## src/rtl/number_sprite.sv

```systemverilog
// number_sprite
//   Draws one digit image (out of NUM_IMAGES stored back-to-back in an
//   external image ROM) at a requested screen position, optionally magnified
//   by 2^SCALE_LOG2, with optional colour-key transparency and blinking.
//
//   Position/digit changes are requested with load_req and only take effect
//   at the next frame start (hcount==0 && vcount==0), so a sprite never tears
//   mid-frame.
//
// Ports
//   pixel_clk, reset        : clock, asynchronous active-high reset
//   hcount, vcount          : current raster position
//   x, y, digit, load_req   : placement request (digit must be < NUM_IMAGES)
//   blink_en, trans_en      : blink / transparency enables (levels)
//   load_ack, load_err      : one-cycle pulses: request applied / rejected
//   rom_addr, rom_data      : image ROM (palette index back one cycle later)
//   pal_addr, pal_data      : palette ROM (colour back one cycle later)
//   pixel, pixel_valid      : output colour, 3 cycles after hcount/vcount

module number_sprite #(
    parameter int         WIDTH           = 150,
    parameter int         HEIGHT          = 150,
    parameter int         NUM_IMAGES      = 10,
    parameter int         SCALE_LOG2      = 0,
    parameter int         ADDR_W          = 18,
    parameter logic [7:0] TRANSPARENT_IDX = 8'h00,
    parameter int         BLINK_FRAMES    = 30
) (
    input  logic              pixel_clk,
    input  logic              reset,
    input  logic [10:0]       hcount,
    input  logic [9:0]        vcount,
    input  logic [10:0]       x,
    input  logic [9:0]        y,
    input  logic [3:0]        digit,
    input  logic              load_req,
    input  logic              blink_en,
    input  logic              trans_en,
    output logic              load_ack,
    output logic              load_err,
    output logic [ADDR_W-1:0] rom_addr,
    input  logic [7:0]        rom_data,
    output logic [7:0]        pal_addr,
    input  logic [23:0]       pal_data,
    output logic [23:0]       pixel,
    output logic              pixel_valid
);

    localparam logic [11:0] SPAN_X = 12'(WIDTH << SCALE_LOG2);
    localparam logic [11:0] SPAN_Y = 12'(HEIGHT << SCALE_LOG2);
    localparam int          BW     = (BLINK_FRAMES > 1) ? $clog2(BLINK_FRAMES) : 1;
    localparam logic [BW-1:0] BLINK_LAST = BW'(BLINK_FRAMES - 1);

    typedef enum logic {IDLE, PENDING} state_t;

    state_t      state, next_state;
    logic        capture, apply, reject;
    logic        frame_start, digit_ok;

    logic [10:0] sx, ax;
    logic [9:0]  sy, ay;
    logic [3:0]  sdigit, adigit;

    logic [BW-1:0] blink_cnt;
    logic          phase_on;
    logic          win1, win2;

    logic [11:0] hc, vc, axw, ayw, col, row;
    logic        in_win;
    logic [ADDR_W-1:0] img_addr;

    assign frame_start = (hcount == 11'd0) && (vcount == 10'd0);
    assign digit_ok    = 32'(digit) < NUM_IMAGES;

    // Load FSM state register
    always_ff @(posedge pixel_clk or posedge reset) begin
        if (reset) state <= IDLE;
        else       state <= next_state;
    end

    // Load FSM decisions. A legal request arriving on a frame-start cycle
    // while PENDING is captured after the old shadow has been applied, so
    // the FSM stays PENDING for it.
    always_comb begin
        next_state = state;
        capture    = 1'b0;
        apply      = 1'b0;
        reject     = 1'b0;
        case (state)
            IDLE: begin
                if (load_req) begin
                    if (digit_ok) begin
                        capture    = 1'b1;
                        next_state = PENDING;
                    end else begin
                        reject = 1'b1;
                    end
                end
            end
            PENDING: begin
                if (load_req) begin
                    if (digit_ok) capture = 1'b1;
                    else          reject  = 1'b1;
                end
                if (frame_start) begin
                    apply = 1'b1;
                    if (!(load_req && digit_ok)) next_state = IDLE;
                end
            end
            default: next_state = IDLE;
        endcase
    end

    // Shadow/active placement registers and the request handshake pulses
    always_ff @(posedge pixel_clk or posedge reset) begin
        if (reset) begin
            sx       <= '0;
            sy       <= '0;
            sdigit   <= '0;
            ax       <= '0;
            ay       <= '0;
            adigit   <= '0;
            load_ack <= 1'b0;
            load_err <= 1'b0;
        end else begin
            if (apply) begin
                ax     <= sx;
                ay     <= sy;
                adigit <= sdigit;
            end
            if (capture) begin
                sx     <= x;
                sy     <= y;
                sdigit <= digit;
            end
            load_ack <= apply;
            load_err <= reject;
        end
    end

    // Blink phase: toggles every BLINK_FRAMES frame starts; disabled means
    // permanently on with the counter parked at zero.
    always_ff @(posedge pixel_clk or posedge reset) begin
        if (reset) begin
            blink_cnt <= '0;
            phase_on  <= 1'b1;
        end else if (!blink_en) begin
            blink_cnt <= '0;
            phase_on  <= 1'b1;
        end else if (frame_start) begin
            if (blink_cnt == BLINK_LAST) begin
                blink_cnt <= '0;
                phase_on  <= ~phase_on;
            end else begin
                blink_cnt <= blink_cnt + 1'b1;
            end
        end
    end

    // Window test and ROM address, done in 12 bits so the far edge of a
    // sprite placed near the right/bottom of the raster cannot wrap.
    assign hc  = {1'b0, hcount};
    assign vc  = {2'b0, vcount};
    assign axw = {1'b0, ax};
    assign ayw = {2'b0, ay};

    assign in_win = (hc >= axw) && (hc < axw + SPAN_X) &&
                    (vc >= ayw) && (vc < ayw + SPAN_Y);

    assign col = (hc - axw) >> SCALE_LOG2;
    assign row = (vc - ayw) >> SCALE_LOG2;

    assign img_addr = ADDR_W'(adigit) * ADDR_W'(WIDTH * HEIGHT)
                    + ADDR_W'(row) * ADDR_W'(WIDTH)
                    + ADDR_W'(col);

    // Three-stage pixel pipeline: image ROM address, palette address,
    // final colour. rom_addr is only updated inside the window.
    always_ff @(posedge pixel_clk or posedge reset) begin
        if (reset) begin
            rom_addr    <= '0;
            win1        <= 1'b0;
            pal_addr    <= '0;
            win2        <= 1'b0;
            pixel       <= '0;
            pixel_valid <= 1'b0;
        end else begin
            if (in_win) rom_addr <= img_addr;
            win1     <= in_win;
            pal_addr <= rom_data;
            win2     <= win1 && !(trans_en && (rom_data == TRANSPARENT_IDX));
            if (win2 && phase_on) begin
                pixel       <= pal_data;
                pixel_valid <= 1'b1;
            end else begin
                pixel       <= '0;
                pixel_valid <= 1'b0;
            end
        end
    end

endmodule

```

## config.mk

```make
export PLATFORM = asap7
export DESIGN_NAME = number_sprite
export DESIGN_NICKNAME = d
export VERILOG_FILES = /design/src/rtl/number_sprite.sv
export SDC_FILE = /design/constraint.sdc
export NUM_CORES = 1
export LEC_CHECK = 0
export BUFFER_PORTS_ARGS = -buffer_cell BUFx2_ASAP7_75t_R
export CORE_ASPECT_RATIO = 1.2
export CORE_UTILIZATION = 60
export CORNER = WC
export CTS_CLUSTER_DIAMETER = 25
export CTS_CLUSTER_SIZE = 40
export DETAILED_ROUTE_END_ITERATION = 7
export PLACE_DENSITY = 0.82
export REMOVE_ABC_BUFFERS = 1
export SETUP_SLACK_MARGIN = 15.0
export SYNTH_ARGS = -nofsm -noshare
export SYNTH_HDL_FRONTEND = slang
export SYNTH_SLANG_ARGS = --single-unit
```

## constraint.sdc

```tcl
# times in ps, capacitances in fF
create_clock -name pixel_clk -period 3090 [get_ports pixel_clk]
set_clock_uncertainty 5 [all_clocks]
set_input_delay 154.5 -clock pixel_clk [delete_from_list [all_inputs] [get_ports pixel_clk]]
set_output_delay 154.5 -clock pixel_clk [all_outputs]
set_load 2 [all_outputs]
```

# [Word level (Yosys, flattened, before mapping)]
# Index checks and enable logic that the tools add are counted.
[totals] reg_bits=112 input_bits=83
[classes] magnitude_cmp=5 eq_ne=3 bitwise_logic=2 muxes=17 multipliers=2 reduce_logical=13 n_addsub=7
[ops] op="$mux 24" n=1
[ops] op="$add 18x12->18" n=1
[ops] op="$add 18x18->18" n=1
[ops] op="$mul 12x7->17 const B" n=1
[ops] op="$mul 4x13->16 const B" n=1
[ops] op="$mux 5" n=3
[ops] op="$add 11x8->12 const B" n=1
[ops] op="$lt 11x12->1" n=1
[ops] op="$mux 1" n=12
[ops] op="$sub 11x11->12" n=1
[ops] op="$add 10x8->11 const B" n=1
[ops] op="$ge 11x11->1" n=1
[ops] op="$logic_not 11->1" n=1
[ops] op="$lt 10x11->1" n=1
[ops] op="$sub 10x10->11" n=1
[ops] op="$ge 10x10->1" n=1
[ops] op="$logic_not 10->1" n=1
[ops] op="$logic_and 1x1->1" n=8
[ops] op="$logic_not 8->1" n=1
[ops] op="$add 5x1->5 const B" n=1
[ops] op="$eq 5x5->1 const B" n=1
[ops] op="$lt 4x4->1 const B" n=1
[ops] op="$ne 2x1->1 const B" n=2
[ops] op="$not 1->1" n=2
[ops] op="3 further kinds" n=3

# [Depth between registers and ports, before layout]
[depth] depth_word=5 ltp_mapped=32 mapped_depth_nobuf=30

# [Worst setup path after synthesis]
# OpenSTA, ideal clock, no wires.
[synth_timing] path_kind="in2reg" start="in vcount[1]" end="reg rom_addr[17]" setup_slack_ps=1472.9 required_ps=3074.0 arrival_ps=1601.1 setup_ps=11.0 cell_stages=27 path_buffers=2 cell_sequence="BUFx2 -> AOI211x1 -> AO211x2 -> OA221x2 -> INVx1 -> MAJx2 -> MAJx2 -> FAx1 -> BUFx3 -> INVx1 -> FAx1 -> XOR2x2 -> FAx1 -> MAJx2 -> MAJx2 -> INVx1 -> MAJx2 -> AO32x1 -> MAJx2 -> FAx1 -> OR3x1 -> NAND2x1 -> AO32x1 -> AO21x1 -> XNOR2x2 -> OR3x1 -> AO31x2"
[synth_between] elab_chain_len=4 word_cells_on_any_way=8 classes_between="3 x add/sub; 1 x mul; 2 x order compare; 2 x reduce/logical"
[synth_rtl] item="start: declaration" line_no="32" text="input logic [9:0] vcount,"
[synth_rtl] item="$sub 10x10->11" line_no="171" text="assign row = (vc - ayw) >> SCALE_LOG2;"
[synth_rtl] item="$mul 12x7->17" line_no="174" text="+ ADDR_W'(row) * ADDR_W'(WIDTH)"
[synth_rtl] item="$add 18x18->18" line_no="174"
[synth_rtl] item="$add 18x12->18" line_no="175" text="+ ADDR_W'(col);"
[synth_rtl] item="end signal: assignment" line_no="188" text="if (in_win) rom_addr <= img_addr;"
[synth_rtl] item="end: declaration" line_no="41" text="output logic [ADDR_W-1:0] rom_addr,"
# Several ways; a longest one is shown, not always the timed one.
# A chain may end at the register's enable or synchronous reset.

# [Final worst setup path]
[layout_timing] start="reg ay[1]" end="reg rom_addr[17]"
[layout_between] elab_chain_len=4 word_cells_on_any_way=9 classes_between="4 x add/sub; 1 x mul; 2 x order compare; 2 x reduce/logical"
[layout_rtl] item="start: declaration" line_no="61" text="logic [9:0] sy, ay;"
[layout_rtl] item="start signal: assignment" line_no="128" text="ay <= sy;"
[layout_rtl] item="$sub 10x10->11" line_no="171"
[layout_rtl] item="$mul 12x7->17" line_no="174"
[layout_rtl] item="$add 18x18->18" line_no="174"
[layout_rtl] item="$add 18x12->18" line_no="175"
# Several ways; a longest one is shown, not always the timed one.

==> flow_metrics.py <==
metrics = {
    "clocking": {
        "cts.hold.buffers_added": 0,
        "clockBufferDepth": 2,
        "cts-htree-levels": 3,
        "clkTransAtPathRegs_ps": 58,
        "ctsRootBufferMaster": "BUFx4_ASAP7_75t_R",
        "cts_inserted_buffers": 9,
        "postCtsSetupRepairBufs": 0,
        "clk_latency_ps": 105,
        "tritoncts_num_sinks": 112,
        "post_cts_resized": 0,
        "cts_tree": "built",
    },
    "critical_path": {
        "critical_path.endpoint": "rom_addr[17]",
        "worst-endpoint-arrival_ps": 1718,
        "worst_r2r_path_depth": 26,
        "launching_element_type_of_the_critical_path": "flop",
        "r2r-end": "rom_addr[17]",
        "r2r_setup_slack_ps": 1466,
        "crit_fanout": 8,
        "endpoint_kind": "flop",
        "timing_worst_setup_path_type": "reg2reg",
        "critical_path.reg2reg.startpoint": "ay[1]",
        "worst_path_required_time_ps": 3184,
        "critPathLaunch": "ay[1]",
    },
    "sta": {
        "setup-tns-final_ps": 0,
        "post-route-period-util": 0.526,
        "setup_violations": 0,
        "fin_hold_ws_ps": 35.7,
        "transition_at_the_pin_with_the_smallest_max_transition_slack_ps": 240,
        "timing_hold_violations_final": 0,
        "rsz0062_at_grt": "no",
        "slew_viol_final": 0,
        "slew_headroom": 0.250,
        "finalWorstSetupSlack_ps": 1466,
        "clock.fmax_ghz": 0.616,
        "fin_crit_ps": 1624,
    },
    "placed_design": {
        "dp_cells": 1236,
        "gpl.final_weighted_congestion": 0.586,
        "dp_slack_ps": 1441,
        "io_buffers": 135,
        "post-dp-hpwl_um": 1750,
        "dpl_cell_area_um2": 142,
    },
    "drt": {
        "detailroute.via_count": 8253,
        "via_per_inst": 6.59,
        "wl_per_cell_um": 1.73,
        "dr.pass1.iters": 4,
        "wirelength_um": 2170,
        "drt_drc_violations_left": 0,
        "dr.first_iter.drc_count": 250,
        "detail-route-antenna-nets": 0,
    },
    "yosys": {
        "yosys_register_bits": 112,
        "yosys-top-cells-count": "INVx1_ASAP7_75t_R, DFFASRHQNx1_ASAP7_75t_R, AND2x2_ASAP7_75t_R, OA21x2_ASAP7_75t_R, XNOR2x2_ASAP7_75t_R",
        "post_synth_instance_area_um2": 128,
        "synth_ff_type": "DFFASRHQNx1_ASAP7_75t_R",
        "yosys.area.top_type": "DFFASRHQNx1_ASAP7_75t_R",
        "postSynthCellCount": 920,
        "post_synth_main_area_contributors": "DFFASRHQNx1_ASAP7_75t_R, XNOR2x2_ASAP7_75t_R, FAx1_ASAP7_75t_R",
        "post_synth_num_cell_types": 52,
        "post-synth-top-area-fraction": 0.333,
        "yosysMostFrequentCell": "INVx1_ASAP7_75t_R",
        "async_sr_flop_fraction": 1.00,
        "synth_area_per_cell_um2": 0.139,
        "seq_area_frac_synth": 0.333,
        "yosys_warnings": 1,
    },
    "die": {
        "die_area_um2": 275,
        "die_height_um": 18.0,
        "floorplan.rows": 58,
        "core_area_um2": 208,
        "floorplan.die.width_um": 15.3,
        "top_level_ports": 136,
        "floorplan.initialDensity": 0.614,
    },
    "grt": {
        "vias_in_the_first_global_route": 7870,
        "track_usage": 0.0987,
        "use_m3": 0.213,
        "gr-usage-m4": 0.0305,
        "largest_net_degree_at_the_start_of_global_routing": 63,
        "grt_util_m2": 0.206,
        "wire_length_of_the_first_global_routing_pass_um": 3610,
        "grt-ovfl-total": 0,
        "grt.busiest_layer": "M3",
    },
    "power_and_ir_drop": {
        "pwr-share-seq": 0.186,
        "power.share.switching": 0.426,
        "p_sw_mw": 0.0740,
        "clock_power_share": 0.110,
        "post-layout-total-power_mw": 0.174,
        "power.leakage_nw": 1440,
        "max-vdd-ir-drop_v": 0.000725,
        "power_report.internal_total_mw": 0.0982,
        "comb_power_share": 0.704,
        "pwr_density_cell_mw_per_mm2": 1210,
    },
    "final_layout": {
        "area_growth_pct": 12.6,
        "sequential_cell_area_um2": 42.5,
        "post_route_cells_drive_above_1_share": 0.415,
        "area_of_the_multi_input_gates_um2": 74.5,
        "final_layout_fill_cell_count": 1098,
        "postLayoutCoreUtil": 0.691,
        "finalInstanceArea_um2": 144,
        "design.final.nets": 1258,
        "finalNonFillerCells": 1252,
        "insertedDiodeCount": 0,
    },
    "hold_path": {
        "min-delay-path-class": "in2reg",
    },
    "flow_run": {
        "maxCapViolations": 0,
    },
    "run_status": {
        "status": "finished, final reports clean",
    },
}
[power groups by stage]
stage / Combinational (mW) / Sequential, mW / Clock (mW)
after floorplan: 0.109 / 0.0330 / 0
after global placement: 0.122 / 0.0330 / 0
after detailed placement: 0.123 / 0.0331 / 0
after CTS: 0.123 / 0.0322 / 0.0193
after global routing: 0.129 / 0.0324 / 0.0202
final: 0.122 / 0.0322 / 0.0192
[flip-flops by register name, indices dropped and copies added (netlist names)]
signal and flops:
pixel 24, adigit 4, win1 1, phase_on 1, ax 11, rom_addr 18, pixel_valid 1, win2 1
sdigit 4, load_ack 1, blink_cnt 5, load_err 1, pal_addr 8, ay 10, sx 11, state 1
sy 10
[critical path, stage by stage (launching register included)]
cell                     delay (ps)
DFFASRHQNx1_ASAP7_75t_R         137
INVx1_ASAP7_75t_R                54
FAx1_ASAP7_75t_R                 54
MAJx2_ASAP7_75t_R                55
MAJx2_ASAP7_75t_R                58
AOI22x1_ASAP7_75t_R              51
NAND2x2_ASAP7_75t_R              40
INVx1_ASAP7_75t_R                61
FAx1_ASAP7_75t_R                105
NOR2x1_ASAP7_75t_R               49
FAx1_ASAP7_75t_R                172
MAJx2_ASAP7_75t_R                85
MAJx2_ASAP7_75t_R                45
MAJx2_ASAP7_75t_R                48
MAJx2_ASAP7_75t_R                48
INVx1_ASAP7_75t_R                18
MAJx2_ASAP7_75t_R                34
AO32x1_ASAP7_75t_R               38
MAJx2_ASAP7_75t_R                40
FAx1_ASAP7_75t_R                131
OR3x1_ASAP7_75t_R                65
NAND2x1_ASAP7_75t_R              17
AO32x1_ASAP7_75t_R               39
AO21x1_ASAP7_75t_R               29
XNOR2x2_ASAP7_75t_R              60
OR3x1_ASAP7_75t_R                46
AO31x2_ASAP7_75t_R               30
[worst min-delay path by stage]
stage | start | end | cells past startpoint
after floorplan | state | state | 1
after global placement | state | state | 1
after CTS | rom_data[0] | pal_addr[0] | 1
after detailed placement | state | state | 1
after global routing | rom_data[7] | pal_addr[7] | 1
final | rom_data[7] | pal_addr[7] | 1
[kinds of logic (layout without fill, tap and decap cells)]
| group | after synthesis | in the layout | synth area share |
|---|---|---|---|
| flip-flops | 112 | 112 | 0.333 |
| other | 1 | 112 | 0.000343 |
| XOR/XNOR | 103 | 103 | 0.131 |
| AND/OR/NAND/NOR | 249 | 249 | 0.177 |
| adder cells (fa/ha/maj) | 84 | 84 | 0.111 |
| AO/OA/AOI/OAI | 185 | 185 | 0.164 |
| buffers and inverters | 186 | 291 | 0.0832 |
[cell type report]
class	count	area share
Tap cell	116	0.0235
Multi-Input combinational cell	621	0.518
Clock inverter	7	0.00912
Sequential cell	112	0.295
Inverter	135	0.0419
Clock buffer	9	0.00639
Tie cell	112	0.0341
Timing Repair Buffer	140	0.0714
[layout by cell type (no fill, tap or decap), types with 3 or more instances in the layout]
cell	n
XOR2x1_ASAP7_75t_R	3
BUFx4_ASAP7_75t_R	9
INVx1_ASAP7_75t_R	131
OA211x2_ASAP7_75t_R	13
FAx1_ASAP7_75t_R	44
AND4x1_ASAP7_75t_R	4
AND2x2_ASAP7_75t_R	76
OR5x1_ASAP7_75t_R	3
OR4x2_ASAP7_75t_R	3
TIEHIx1_ASAP7_75t_R	112
NAND2x1_ASAP7_75t_R	60
OA21x2_ASAP7_75t_R	63
OA22x2_ASAP7_75t_R	3
NOR2x1_ASAP7_75t_R	29
OAI21x1_ASAP7_75t_R	13
DFFASRHQNx1_ASAP7_75t_R	112
OR2x2_ASAP7_75t_R	16
NAND3x1_ASAP7_75t_R	4
OR3x1_ASAP7_75t_R	19
BUFx2_ASAP7_75t_R	138
AO21x1_ASAP7_75t_R	34
AOI21x1_ASAP7_75t_R	27
AND3x1_ASAP7_75t_R	19
MAJx2_ASAP7_75t_R	40
AO32x1_ASAP7_75t_R	7
AO22x1_ASAP7_75t_R	6
XNOR2x1_ASAP7_75t_R	15
OR4x1_ASAP7_75t_R	12
XOR2x2_ASAP7_75t_R	23
XNOR2x2_ASAP7_75t_R	62
AOI22x1_ASAP7_75t_R	5
[per-layer routing]
layer	up-vias	share of wire	wire length (µm)
M7	-	0	0
M6	0	0	0
M5	0	0.050	108
M4	98	0.082	178
M3	418	0.54	1170
M2	4585	0.33	711
M1	3152	-	-
(Power assumes the default switching activity.)
